`src/rtl/msg_scroll_scheduler_if.sv`:
```
// Purpose : bundles the requester inputs and the display outputs of msg_scroll_scheduler.
// Ports   : hello_req/prog_req/rate flow into the scheduler; seg/char_strobe/cur_msg flow out.
// Modports: master = requester/display side (testbench, pad ring); slave = the scheduler.
interface msg_scroll_scheduler_if #(
    parameter int RATE_W = 4
);
    logic              hello_req;
    logic              prog_req;
    logic [RATE_W-1:0] rate;
    logic [6:0]        seg;
    logic              char_strobe;
    logic [1:0]        cur_msg;

    modport master (
        output hello_req,
        output prog_req,
        output rate,
        input  seg,
        input  char_strobe,
        input  cur_msg
    );

    modport slave (
        input  hello_req,
        input  prog_req,
        input  rate,
        output seg,
        output char_strobe,
        output cur_msg
    );
endinterface

```
`src/rtl/msg_scroll_scheduler.sv`:
```
// Purpose : scrolls HELLO / PROG (each followed by a blank gap) onto a 7-segment digit, one char per 2^rate clocks.
// Latency : one clock from a request seen in IDLE to the first character on seg; all outputs registered.
// Backpr. : none; requests are level-sensitive and only sampled in IDLE and at the end of the gap.
// Ports   : clk, reset_n (async, active-low); bus.slave carries hello_req, prog_req, rate in and
//           seg {g,f,e,d,c,b,a}, char_strobe, cur_msg (00 none, 01 HELLO, 10 PROG) out.
module msg_scroll_scheduler #(
    parameter int PRESCALE_W = 16,
    parameter int RATE_W     = 4
) (
    input  logic                   clk,
    input  logic                   reset_n,
    msg_scroll_scheduler_if.slave  bus
);
    localparam logic [1:0] ST_IDLE = 2'd0;
    localparam logic [1:0] ST_SHOW = 2'd1;
    localparam logic [1:0] ST_GAP  = 2'd2;

    localparam logic [1:0] MSG_NONE  = 2'b00;
    localparam logic [1:0] MSG_HELLO = 2'b01;
    localparam logic [1:0] MSG_PROG  = 2'b10;

    localparam logic [6:0] CH_H     = 7'h76;
    localparam logic [6:0] CH_E     = 7'h79;
    localparam logic [6:0] CH_L     = 7'h38;
    localparam logic [6:0] CH_O     = 7'h3F;
    localparam logic [6:0] CH_P     = 7'h73;
    localparam logic [6:0] CH_R     = 7'h50;
    localparam logic [6:0] CH_G     = 7'h3D;
    localparam logic [6:0] CH_BLANK = 7'h00;

    logic [1:0]            state;
    logic [2:0]            char_idx;
    logic [PRESCALE_W-1:0] presc_cnt;
    logic [6:0]            seg_q;
    logic                  strobe_q;
    logic [1:0]            cur_msg_q;

    logic [RATE_W-1:0]     rate;
    logic [PRESCALE_W-1:0] limit;
    logic                  tick;
    logic [1:0]            winner;
    logic [2:0]            last_idx;

    function automatic logic [6:0] glyph(input logic [1:0] msg, input logic [2:0] idx);
        logic [6:0] g;
        g = CH_BLANK;
        if (msg == MSG_HELLO) begin
            case (idx)
                3'd0:    g = CH_H;
                3'd1:    g = CH_E;
                3'd2:    g = CH_L;
                3'd3:    g = CH_L;
                3'd4:    g = CH_O;
                default: g = CH_BLANK;
            endcase
        end else if (msg == MSG_PROG) begin
            case (idx)
                3'd0:    g = CH_P;
                3'd1:    g = CH_R;
                3'd2:    g = CH_O;
                3'd3:    g = CH_G;
                default: g = CH_BLANK;
            endcase
        end
        return g;
    endfunction

    assign rate = bus.rate;

    // ">=" rather than "==": if rate drops mid-period the count may already be past
    // the new limit, and it must tick at once instead of wrapping the counter.
    assign limit = (PRESCALE_W'(1) << rate) - PRESCALE_W'(1);
    assign tick  = (presc_cnt >= limit);

    // PROG wins over HELLO whenever both are asserted at an arbitration point.
    assign winner   = bus.prog_req  ? MSG_PROG  :
                      bus.hello_req ? MSG_HELLO : MSG_NONE;
    assign last_idx = (cur_msg_q == MSG_PROG) ? 3'd3 : 3'd4;

    always_ff @(posedge clk or negedge reset_n) begin
        if (!reset_n) begin
            state     <= ST_IDLE;
            char_idx  <= 3'd0;
            presc_cnt <= '0;
            seg_q     <= CH_BLANK;
            strobe_q  <= 1'b0;
            cur_msg_q <= MSG_NONE;
        end else begin
            strobe_q <= 1'b0;
            case (state)
                ST_IDLE: begin
                    presc_cnt <= '0;
                    seg_q     <= CH_BLANK;
                    if (winner != MSG_NONE) begin
                        state     <= ST_SHOW;
                        char_idx  <= 3'd0;
                        cur_msg_q <= winner;
                        seg_q     <= glyph(winner, 3'd0);
                        strobe_q  <= 1'b1;
                    end
                end

                ST_SHOW: begin
                    if (tick) begin
                        presc_cnt <= '0;
                        strobe_q  <= 1'b1;
                        if (char_idx == last_idx) begin
                            state <= ST_GAP;
                            seg_q <= CH_BLANK;
                        end else begin
                            char_idx <= char_idx + 3'd1;
                            seg_q    <= glyph(cur_msg_q, char_idx + 3'd1);
                        end
                    end else begin
                        presc_cnt <= presc_cnt + PRESCALE_W'(1);
                    end
                end

                ST_GAP: begin
                    if (tick) begin
                        presc_cnt <= '0;
                        char_idx  <= 3'd0;
                        if (winner != MSG_NONE) begin
                            // Back-to-back message: first char appears with no idle cycle.
                            state     <= ST_SHOW;
                            cur_msg_q <= winner;
                            seg_q     <= glyph(winner, 3'd0);
                            strobe_q  <= 1'b1;
                        end else begin
                            // Falling back to IDLE is silent: no strobe, blank display.
                            state     <= ST_IDLE;
                            cur_msg_q <= MSG_NONE;
                            seg_q     <= CH_BLANK;
                        end
                    end else begin
                        presc_cnt <= presc_cnt + PRESCALE_W'(1);
                    end
                end

                default: begin
                    state     <= ST_IDLE;
                    char_idx  <= 3'd0;
                    presc_cnt <= '0;
                    seg_q     <= CH_BLANK;
                    cur_msg_q <= MSG_NONE;
                end
            endcase
        end
    end

    assign bus.seg         = seg_q;
    assign bus.char_strobe = strobe_q;
    assign bus.cur_msg     = cur_msg_q;
endmodule
```
`src/flat_wrapper.sv`:
```
// flat-port wrapper written by rule: the top's interface ports become plain ports
module msg_scroll_scheduler_flat 
#(
    parameter int PRESCALE_W = 16,
    parameter int RATE_W     = 4
)
  (clk, reset_n, bus_hello_req, bus_prog_req, bus_rate, bus_seg, bus_char_strobe, bus_cur_msg);
  msg_scroll_scheduler_if #(.RATE_W(RATE_W)) bus_i ();
  input  logic clk;
  input  logic reset_n;
  input wire logic [$bits(bus_i.hello_req)-1:0] bus_hello_req;
  input wire logic [$bits(bus_i.prog_req)-1:0] bus_prog_req;
  input wire logic [$bits(bus_i.rate)-1:0] bus_rate;
  output wire logic [$bits(bus_i.seg)-1:0] bus_seg;
  output wire logic [$bits(bus_i.char_strobe)-1:0] bus_char_strobe;
  output wire logic [$bits(bus_i.cur_msg)-1:0] bus_cur_msg;
  assign bus_i.hello_req = bus_hello_req;
  assign bus_i.prog_req = bus_prog_req;
  assign bus_i.rate = bus_rate;
  assign bus_seg = bus_i.seg;
  assign bus_char_strobe = bus_i.char_strobe;
  assign bus_cur_msg = bus_i.cur_msg;
  msg_scroll_scheduler #(.PRESCALE_W(PRESCALE_W), .RATE_W(RATE_W)) u_core (.clk(clk), .reset_n(reset_n), .bus(bus_i));
endmodule
```
`config.mk`:
```
export PLATFORM = asap7
export DESIGN_NAME = msg_scroll_scheduler_flat
export DESIGN_NICKNAME = d
export VERILOG_FILES = /design/src/rtl/msg_scroll_scheduler_if.sv /design/src/rtl/msg_scroll_scheduler.sv /design/src/flat_wrapper.sv
export SDC_FILE = /design/constraint.sdc
export NUM_CORES = 1
export LEC_CHECK = 0
export BUFFER_PORTS_ARGS = -buffer_cell BUFx3_ASAP7_75t_R
export CAP_MARGIN = 20
export CORE_UTILIZATION = 55
export CORNER = TC
export CTS_BUF_LIST = BUFx4_ASAP7_75t_R BUFx8_ASAP7_75t_R BUFx16f_ASAP7_75t_R
export DETAILED_ROUTE_END_ITERATION = 16
export GPL_ROUTABILITY_DRIVEN = 0
export PLACE_DENSITY = 0.78
export SLEW_MARGIN = 5
export SYNTH_ARGS = -nofsm -noshare
export SYNTH_HDL_FRONTEND = slang
export SYNTH_SLANG_ARGS = --single-unit
```
`constraint.sdc`:
```
# times in ps, capacitances in fF
create_clock -name clk -period 750 [get_ports clk]
set_input_delay 37.5 -clock clk [delete_from_list [all_inputs] [get_ports clk]]
set_output_delay 37.5 -clock clk [all_outputs]
set_load 1 [all_outputs]
```
==> metrics.csv, run 1 <==
metric,value,unit
Yosys cell types,35,
Final Non-Filler Cells,337,
core area,54.7,sq um
number of global-route vias before repair,2153,
DRC violations left,0,
Inserted Clock Buffers,5,
# fillers,312,
Setup-failing EPs final,0,
status,"complete, no violations",
row count,27,
max_cap viols,0,
CTS Sinks,30,
largest net degree at the start of global routing,31,
P&R area growth vs syn,12.8,%
WL M2,195,microns
Comb power frac,49.5,%
Seq cells post-synth,30,
post-detail-place hpwl,384,microns
r2r endpoint,u_core.presc_cnt[13],
initial DRC count,72,
most area-consuming cells after synthesis,"DFFASRHQNx1 (36%), AND3x1 (7.5%), AO21x1 (6.4%)",
Fin. Hold Viols,0,
Worst Setup End Kind,flop,
CP max FO,7,
vias per inst,6.82,
"CTS clk-pin slew, worst paths",20,ps
Clock Path Buffers,2,
wire per inst,1.61,microns
post-synthesis compound-gate area fraction,25.5,%
Setup Crit Path Kind,flop to flop,
area share of and/or/nand/nor cells after synthesis,28.2,%
fin nets,290,
"Remaining Overflow, GRT",0,
NetSw,0.0866,mW
RSZ-0062 raised after global routing,no,
Reg2Reg Depth,7,
Finished Core Util,64.7,%
register area share after synthesis,36.2,%
switching share of power,37.0,%
crit path launch type,flop,
Die Span Y,9.55,microns
r2r setup slk,363,ps
Worst EP arrival,423,ps
post-synthesis cell count,243,
DP Area,34.5,sq um
relative slew slack,67.0,%
# diodes,0,
drt total wl,541,microns
internal cell power,0.148,mW
Initial Utilization,57.3,%
Mean Syn Cell Area,0.129,sq um
Clk pwr share,15.0,%
FMAX,2590,MHz
share of the synthesized area in the top cell type,36.2,%
hold crit path type,input pin to async pin,
Post-Place Cells,328,
Worst VDD drop,1.59,mV
router iterations before antenna repair,3,
Worst Skew,3.20,ps
Final TNS setup,0,ps
most frequent cell after synthesis,DFFASRHQNx1,
synthesized cell area,31.4,sq um
LEAKAGE,25.7,nW
RR Startpoint,u_core.presc_cnt[0],
period utilization,51.5,%
Tmin final,387,ps
"Warnings, synthesis",1,
Overall Global Routing Usage,7.82,%
final slew viol count,0,
clock root buffer,BUFx4,
# port buffers,17,
post-route ant nets,0,
share of layout cells above drive strength 1,29.3,%
H-Tree Depth,2,
CTS tree,built,
clock latency on the worst-skew pair,54,ps
largest family of logic cells by synthesized area,simple AND/OR/NAND/NOR gates,
sequential share of power,35.5,%
worst endpoint required time,786,ps
"top cells by count, synth","DFFASRHQNx1 (30), AND3x1 (27), INVx1 (25)",
Die Area,91.2,sq um
DR vias,2297,
Power per Cell Area,6620,nW/um^2
"Primary FF master, synth",DFFASRHQNx1,
total power,0.234,mW
XOR/XNOR share of the synthesized area,2.56,%
ys async rst share,100,%
Post-Layout Inst Area,35.4,sq um
M4 wire len,53,microns
chip width,9.55,microns
global-route wire length before repair,929,microns
dominant cell type by area after synthesis,DFFASRHQNx1,
adder-cell area share of the yosys netlist,0,%
M3 WL post-DR,280,microns
IO Pins,18,
worst slew pin tran,106,ps
==> power by group through the flow <==
stage	registers, mW	logic (mW)	clock network, mW
global placement	0.0838	0.115	0
finish	0.0831	0.116	0.0352
floorplan	0.0756	0.110	0
CTS	0.0832	0.116	0.0357
detailed placement	0.0843	0.116	0
global route	0.0847	0.122	0.0372
==> worst max-delay path, cell delays in order, from the launching register on <==
cell         delay, ps
DFFASRHQNx1         84
OR4x1               60
OR4x1               54
OR3x1               46
OR4x1               53
OR2x2               31
NAND2x1             11
AND3x2              29
==> kinds of logic (layout without fill, tap and decap cells) <==
logic type      count (synthesis)  in the layout
other cells                     1             30
buf+inv                        40             51
simple gates                   98             98
xor+xnor                        5              5
flops                          30             30
compound gates                 69             69
==> area by class of cell <==
| class | instances | area (sq um) | share of cell area, % |
|---|---|---|---|
| Tap cell | 54 | 1.57 | 4.45 |
| Tie cell | 30 | 1.31 | 3.71 |
| Multi-Input combinational cell | 172 | 17.6 | 49.8 |
| Clock buffer | 7 | 0.787 | 2.22 |
| Timing Repair Buffer | 18 | 1.56 | 4.41 |
| Clock inverter | 1 | 0.0583 | 0.165 |
| Sequential cell | 30 | 11.4 | 32.1 |
| Inverter | 25 | 1.09 | 3.09 |
==> state kept, by name (all words and copies together), names as in the netlist <==
| signal | cells |
|---|---|
| u_core.bus.cur_msg | 2 |
| u_core.presc_cnt | 15 |
| u_core.char_idx | 3 |
| u_core.state | 2 |
| u_core.bus.char_strobe | 1 |
| u_core.bus.seg | 7 |
==> metrics by stage <==
stage	hold slack (ps)	setup slack, ps
final	5.01	363
after global routing	7.25	352
after CTS	7.18	364
after detailed placement	52.6	366
after global placement	52.2	372
after floorplan	16.3	389
==> cells in the final DEF, fill, tap and decap left out, types with 2 or more instances in the layout <==
master and n:
AND2x2 12, AND3x1 27, AND4x1 5, OA22x2 2, BUFx3 17, OR2x2 8, NAND2x1 21, OA221x2 2
AO32x1 2, BUFx4 6, XNOR2x2 4, OA211x2 9, AO21x1 23, OR4x1 4, OA21x2 14, NOR2x1 2
TIEHIx1 30, AO22x1 5, DFFASRHQNx1 30, OR3x1 15, INVx1 25, OAI21x1 3, AO221x1 3
==> routing by layer <==
metal	share of wire [%]	global-route usage (%)
M2	36	17.7
M3	52	16.3
M4	9.8	2.07
M5	2.2	1.87
M6	0	0
M7	0	0
==> repair_timing <==
action                                 in CTS  in global routing
hold buffers                                1                  0
gates resized for setup                     0                  0
setup endpoints to repair                   0                  0
endpoints found under the hold margin      30                  0
setup buffers                               0                  0
==> worst max path at each step <==
stage | endpoint | depth (start not counted) | slack, ps | from
final | u_core.presc_cnt[13] | 7 | 363 | u_core.presc_cnt[0]
after global routing | u_core.presc_cnt[14] | 7 | 352 | u_core.presc_cnt[0]
after CTS | u_core.presc_cnt[13] | 7 | 364 | u_core.presc_cnt[0]
after detailed placement | u_core.presc_cnt[13] | 7 | 366 | u_core.presc_cnt[0]
after global placement | u_core.presc_cnt[13] | 7 | 372 | u_core.presc_cnt[0]
after floorplan | u_core.presc_cnt[14] | 7 | 389 | u_core.presc_cnt[1]
Note: power is estimated with default switching activity, not from simulation.
==> run 2, diff against run 1 <==
ABC_AREA = 1   (was default)
PLACE_DENSITY = 0.77   (was 0.78)
clock period = 400 ps   (was 750 ps; I/O delays follow)
==> run 2 against run 1 <==
Compared with the run above: final cell count is 23% higher; power increased by 77%; combinational power rose by 97%; die area grew 17%; via count is 13% higher; non-clock buffer count up 2; clock skew up 0.72 ps; wire length grew 15%; global-route usage shrank 0.34 points; area after synthesis is 22% higher.
==> metrics.csv, run 2 <==
metric,value,unit,change
status,"complete, no violations",,
row count,30,,+11%
Clock Path Buffers,2,,unchanged
Die Area,107,sq um,+17%
Setup-failing EPs final,0,,unchanged
vias per inst,6.26,,-8.1%
CTS Sinks,30,,unchanged
initial DRC count,17,,-76%
Post-Place Cells,404,,+23%
M3 WL post-DR,313,microns,+12%
fin nets,361,,+24%
"most common cell after layout, fill and taps aside",INVx1,,
Worst Skew,3.92,ps,+0.720 ps
most area-consuming cells after synthesis,"DFFASRHQNx1 (30%), NAND2x1 (12%), NOR2x1 (7.8%)",,
Mean Syn Cell Area,0.125,sq um,-3.2%
total power,0.415,mW,+77%
Die Span Y,10.3,microns,+8.2%
Final Non-Filler Cells,414,,+23%
# port buffers,17,,unchanged
Reg2Reg Depth,10,,+3
final slew viol count,0,,unchanged
"CTS clk-pin slew, worst paths",22,ps,+2 ps
DP Area,41.7,sq um,+21%
"Primary FF master, synth",DFFASRHQNx1,,
most frequent cell after synthesis,INVx1,,
RR Startpoint,u_core.presc_cnt[11],,
Overall Global Routing Usage,7.48,%,-0.34 points
number of global-route vias before repair,2390,,+11%
worst slew pin tran,135,ps,+29.9 ps
hold wc startpoint,bus_prog_req,,
CP max FO,14,,+7
"Warnings, synthesis",1,,unchanged
largest net degree at the start of global routing,31,,unchanged
RSZ-0062 raised after global routing,no,,
post-detail-place hpwl,495,microns,+29%
Initial Utilization,57.2,%,-0.17 points
WL M2,239,microns,+23%
LEAKAGE,31.1,nW,+21%
M4 wire len,50,microns,-5.7%
CTS tree,built,,
post-route ant nets,0,,unchanged
Final TNS setup,0,ps,unchanged
post-synthesis cell count,306,,+26%
dominant cell type by area after synthesis,DFFASRHQNx1,,
period utilization,88.7,%,+37 points
Yosys cell types,29,,-17%
most frequent cells in the layout,"INVx1 (52), NAND2x1 (51), NOR2x1 (34)",,
chip width,10.3,microns,+8.2%
register area share after synthesis,29.7,%,-6.5 points
Biggest register,u_core.presc_cnt,,
ys async rst share,100,%,unchanged
hold crit path type,input pin to flop,,
P&R area growth vs syn,11.6,%,
drt total wl,622,microns,+15%
worst endpoint required time,438,ps,-349 ps
# diodes,0,,unchanged
cell depth of the worst hold path,4,,
synthesized cell area,38.3,sq um,+22%
wire per inst,1.50,microns,-6.4%
FMAX,2820,MHz,+9.0%
Worst EP arrival,393,ps,-31 ps
DR vias,2592,,+13%
global-route wire length before repair,1050,microns,+13%
core area,66.9,sq um,+22%
Worst Setup End Kind,flop,,
Fin. Hold Viols,0,,unchanged
DRC violations left,0,,unchanged
H-Tree Depth,2,,unchanged
CTS resizes,0,,unchanged
router iterations before antenna repair,2,,-1
Power per Cell Area,9730,nW/um^2,+47%
share of layout cells above drive strength 1,19.2,%,-10 points
Worst VDD drop,2.90,mV,+83%
"top cells by count, synth","INVx1 (52), NAND2x1 (51), NOR2x1 (34)",,
relative slew slack,57.7,%,-9.3 points
r2r endpoint,u_core.presc_cnt[7],,
share of the synthesized area in the top cell type,29.7,%,-6.5 points
crit path launch type,flop,,
Tmin final,355,ps,-31.8 ps
hold_ws,8.88,ps,+3.86 ps
clock root buffer,BUFx4,,
"Setup Fix Bufs, Post-CTS",0,,unchanged
Post-Layout Inst Area,42.7,sq um,+21%
# fillers,413,,+32%
Seq cells post-synth,30,,unchanged
hold bufs inserted after CTS,2,,+1
r2r setup slk,45,ps,-318 ps
IO Pins,18,,unchanged
"Remaining Overflow, GRT",0,,unchanged
Setup Crit Path Kind,flop to flop,,
clock latency on the worst-skew pair,55,ps,about the same
max_cap viols,0,,unchanged
max reg flops,15,,unchanged
Inserted Clock Buffers,5,,unchanged
hold path endpoint,u_core.bus.cur_msg[1],,
## run 2: cell count changes after synthesis, sizes merged, moves of 8 or more
| cell | previous run | this run |
|---|---|---|
| NAND3 | 0 | 11 |
| NAND2 | 21 | 53 |
| AND3 | 28 | 16 |
| OR2 | 8 | 0 |
| AO21 | 23 | 14 |
| INV | 25 | 55 |
| NOR2 | 2 | 37 |
| OR3 | 15 | 1 |
| AOI21 | 1 | 21 |
| OAI21 | 3 | 23 |
| OA211 | 9 | 1 |
## run 2: layout make-up
class	count	area, sq um	area share (%)
Multi-Input combinational cell	211	23.3	54.5
Tie cell	30	1.31	3.07
Tap cell	60	1.75	4.10
Sequential cell	30	11.4	26.6
Clock inverter	2	0.146	0.342
Inverter	55	2.45	5.74
Clock buffer	6	0.685	1.61
Timing Repair Buffer	20	1.72	4.03
## run 2: how the worst max path moves through the flow
stage               depth (start not counted)                   end                  from
floorplan                                  11   u_core.presc_cnt[8]  u_core.presc_cnt[11]
global placement                           10   u_core.presc_cnt[6]  u_core.presc_cnt[11]
global route                               10  u_core.presc_cnt[10]  u_core.presc_cnt[11]
finish                                     10   u_core.presc_cnt[7]  u_core.presc_cnt[11]
CTS                                        10   u_core.presc_cnt[4]  u_core.presc_cnt[11]
detailed placement                         10   u_core.presc_cnt[4]  u_core.presc_cnt[11]
## run 2: stage by stage
step,util [%],worst slack (ps)
finish,63.8,45.2
global route,63.8,30.6
CTS,63.8,46.6
detailed placement,62.3,50.7
global placement,62.3,57.6
floorplan,-,75.2
## run 2: power by group
part / total [mW] / switching (mW) / internal [mW]
clock network: 0.0655 / 0.0328 / 0.0327
logic: 0.228 / 0.134 / 0.0943
registers: 0.122 / 0.0244 / 0.0973
total: 0.415 / 0.191 / 0.224
## run 2: worst max-delay path, cell delays in order, from the launching register on
cell and delay, ps:
DFFASRHQNx1 70, INVx1 32, XOR2x1 37, INVx2 12
NOR2x1 14, NAND2x1 24, NAND2x1 13, NOR2x1 14
OAI21x1 29, NOR2x2 49, AND3x4 39
## run 2: cell families (layout without fill, tap and decap cells)
| group | Yosys count | after routing | synth area share (%) |
|---|---|---|---|
| simple gates | 131 | 131 | 36.5 |
| compound gates | 73 | 73 | 21.3 |
| buf+inv | 64 | 83 | 9.38 |
| flops | 30 | 30 | 29.7 |
| xor+xnor | 7 | 7 | 2.97 |
| other cells | 1 | 30 | 0.114 |
## run 2: per-layer routing
metal	global-route usage (%)	up-vias	share of wire (%)
M1	-	1027	-
M2	17.1	1426	38
M3	15.2	116	50
M4	1.91	23	8.0
M5	2.14	0	3.1
M6	0	0	0
M7	0	-	0
==> run 3, diff against run 2 <==
PLACE_DENSITY = 0.79   (was 0.77)
==> run 3 against run 2 <==
Compared with the run above: clock power rose by 18%; via count fell by 3.3%; final cell count did not move; sequential power barely moved; maximum frequency fell by 0.53%; utilization rose by 0.31 points; critical path depth did not move; register-to-register slack got worse by 2 ps; cell area rose by 0.48%; critical endpoint is now u_core.presc_cnt[8]; highest routed layer unchanged.
==> metrics.csv, run 3 (same netlist as run 2, synthesis figures left out) <==
metric,value,unit,change
FMAX,2800,MHz,-0.53%
CTS resizes,0,,unchanged
# port buffers,17,,unchanged
core area,66.9,sq um,unchanged
Worst EP arrival,393,ps,about the same
Final Non-Filler Cells,414,,unchanged
Fin. Hold Viols,0,,unchanged
drt total wl,603,microns,-3.1%
r2r setup slk,43,ps,-2 ps
Worst Skew,3.23,ps,-0.690 ps
DRC violations left,0,,unchanged
internal cell power,0.239,mW,+6.6%
initial DRC count,35,,+18
Die Span Y,10.3,microns,unchanged
hold crit path type,input pin to flop,,
Clock Path Buffers,2,,unchanged
DP Area,41.7,sq um,unchanged
Post-Place Cells,404,,unchanged
Tmin final,357,ps,+1.89 ps
DR vias,2507,,-3.3%
Post-Layout Inst Area,42.9,sq um,+0.48%
M4 wire len,33,microns,-34%
P&R area growth vs syn,12.1,%,
RSZ-0062 raised after global routing,no,,
wire per inst,1.46,microns,-3.1%
RR Startpoint,u_core.presc_cnt[11],,
IO Pins,18,,unchanged
switching share of power,44.0,%,-2.0 points
LEAKAGE,31.4,nW,+1.0%
worst slew pin tran,130,ps,-5.93 ps
Top Metal Used,M5,,
# diodes,0,,unchanged
Reg2Reg Depth,10,,unchanged
Die Area,107,sq um,unchanged
"most common cell after layout, fill and taps aside",INVx1,,
fin nets,361,,unchanged
storage element area,11.4,sq um,unchanged
CP max FO,14,,unchanged
Worst VDD drop,2.56,mV,-12%
hold_ws,7.82,ps,-1.05 ps
hold wc startpoint,bus_hello_req,,
Final TNS setup,0,ps,unchanged
status,"complete, no violations",,
Overall Global Routing Usage,7.17,%,-0.31 points
Setup-failing EPs final,0,,unchanged
chip width,10.3,microns,unchanged
Clk pwr share,18.1,%,+2.3 points
M3 WL post-DR,314,microns,+0.32%
Biggest register,u_core.presc_cnt,,
max reg flops,15,,unchanged
Initial Utilization,57.2,%,unchanged
Power per Cell Area,9950,nW/um^2,+2.3%
r2r endpoint,u_core.presc_cnt[8],,
Setup Crit Path Kind,flop to flop,,
"CTS clk-pin slew, worst paths",20,ps,-2 ps
H-Tree Depth,2,,unchanged
router iterations before antenna repair,3,,+1
share of layout cells above drive strength 1,19.2,%,unchanged
clock root buffer,BUFx4,,
post-detail-place hpwl,491,microns,-0.85%
CTS tree,built,,
relative slew slack,59.5,%,+1.9 points
largest net degree at the start of global routing,31,,unchanged
WL M2,242,microns,+1.3%
hold path endpoint,u_core.bus.cur_msg[0],,
row count,30,,unchanged
multi-input logic area,23.3,sq um,unchanged
total power,0.427,mW,+2.8%
sequential share of power,28.7,%,-0.6 points
"Remaining Overflow, GRT",0,,unchanged
cell depth of the worst hold path,4,,unchanged
clock latency on the worst-skew pair,54,ps,about the same
NetSw,0.188,mW,-1.8%
most frequent cells in the layout,"INVx1 (52), NAND2x1 (51), NOR2x1 (34)",,
Inserted Clock Buffers,5,,unchanged
Worst Setup End Kind,flop,,
number of global-route vias before repair,2347,,-1.8%
fin worst setup slack,43.3,ps,-1.89 ps
Finished Core Util,64.1,%,+0.31 points
worst endpoint required time,436,ps,about the same
global-route wire length before repair,1030,microns,-1.8%
Comb power frac,53.1,%,-1.9 points
final slew viol count,0,,unchanged
crit path launch type,flop,,
max_cap viols,0,,unchanged
# fillers,374,,-9.4%
period utilization,89.2,%,+0.47 points
post-route ant nets,0,,unchanged
dpl ws,49.5,ps,-1.15 ps
CTS Sinks,30,,unchanged
vias per inst,6.06,,-3.3%
==> run 3: changes by cell type in the layout (fill, tap and decap cells not counted) <==
cell   delta
BUFx8     +2
INVx2     -1
INVx4     -1
==> run 3: worst max-delay path by stage <==
stage	start	to	cells after the start
floorplan	u_core.presc_cnt[11]	u_core.presc_cnt[8]	11
global placement	u_core.presc_cnt[11]	u_core.presc_cnt[3]	10
detailed placement	u_core.presc_cnt[11]	u_core.presc_cnt[1]	10
CTS	u_core.presc_cnt[11]	u_core.presc_cnt[8]	10
global route	u_core.presc_cnt[11]	u_core.presc_cnt[8]	10
finish	u_core.presc_cnt[11]	u_core.presc_cnt[8]	10
==> run 3: critical path: stages (launching register included) <==
cell,delay [ps]
DFFASRHQNx1,69
INVx1,32
XOR2x1,37
INVx2,12
NOR2x1,15
NAND2x1,24
NAND2x1,14
NOR2x1,14
OAI21x1,29
NOR2x2,48
AND3x4,40
==> run 3: timing repair <==
| item | 4_1_cts | 5_1_grt |
|---|---|---|
| hold buffers | 2 | 0 |
| setup buffers | 0 | 0 |
| hold endpoints to repair | 30 | 0 |
| setup endpoints to repair | 0 | 0 |
==> run 3: cell type report <==
type / instances / share of cell area, %
clock buffer: 8 / 2.41
inverter: 55 / 5.71
multi-input combinational: 211 / 54.2
sequential: 30 / 26.5
tap: 60 / 4.08
tie: 30 / 3.06
timing repair buffer: 20 / 4.01
==> run 3: power groups by stage <==
stage               Clock (mW)  Combinational (mW)  Sequential [mW]
floorplan                    0               0.202            0.119
global placement             0               0.225            0.124
detailed placement           0               0.227            0.125
CTS                     0.0784               0.228            0.123
global route            0.0814               0.238            0.124
finish                  0.0775               0.227            0.123
==> run 3: per-layer routing <==
layer,GRT usage (%),up-vias
M7,0,-
M6,0,0
M5,1.95,0
M4,1.87,18
M3,14.6,90
M1,-,1027
M2,16.4,1372
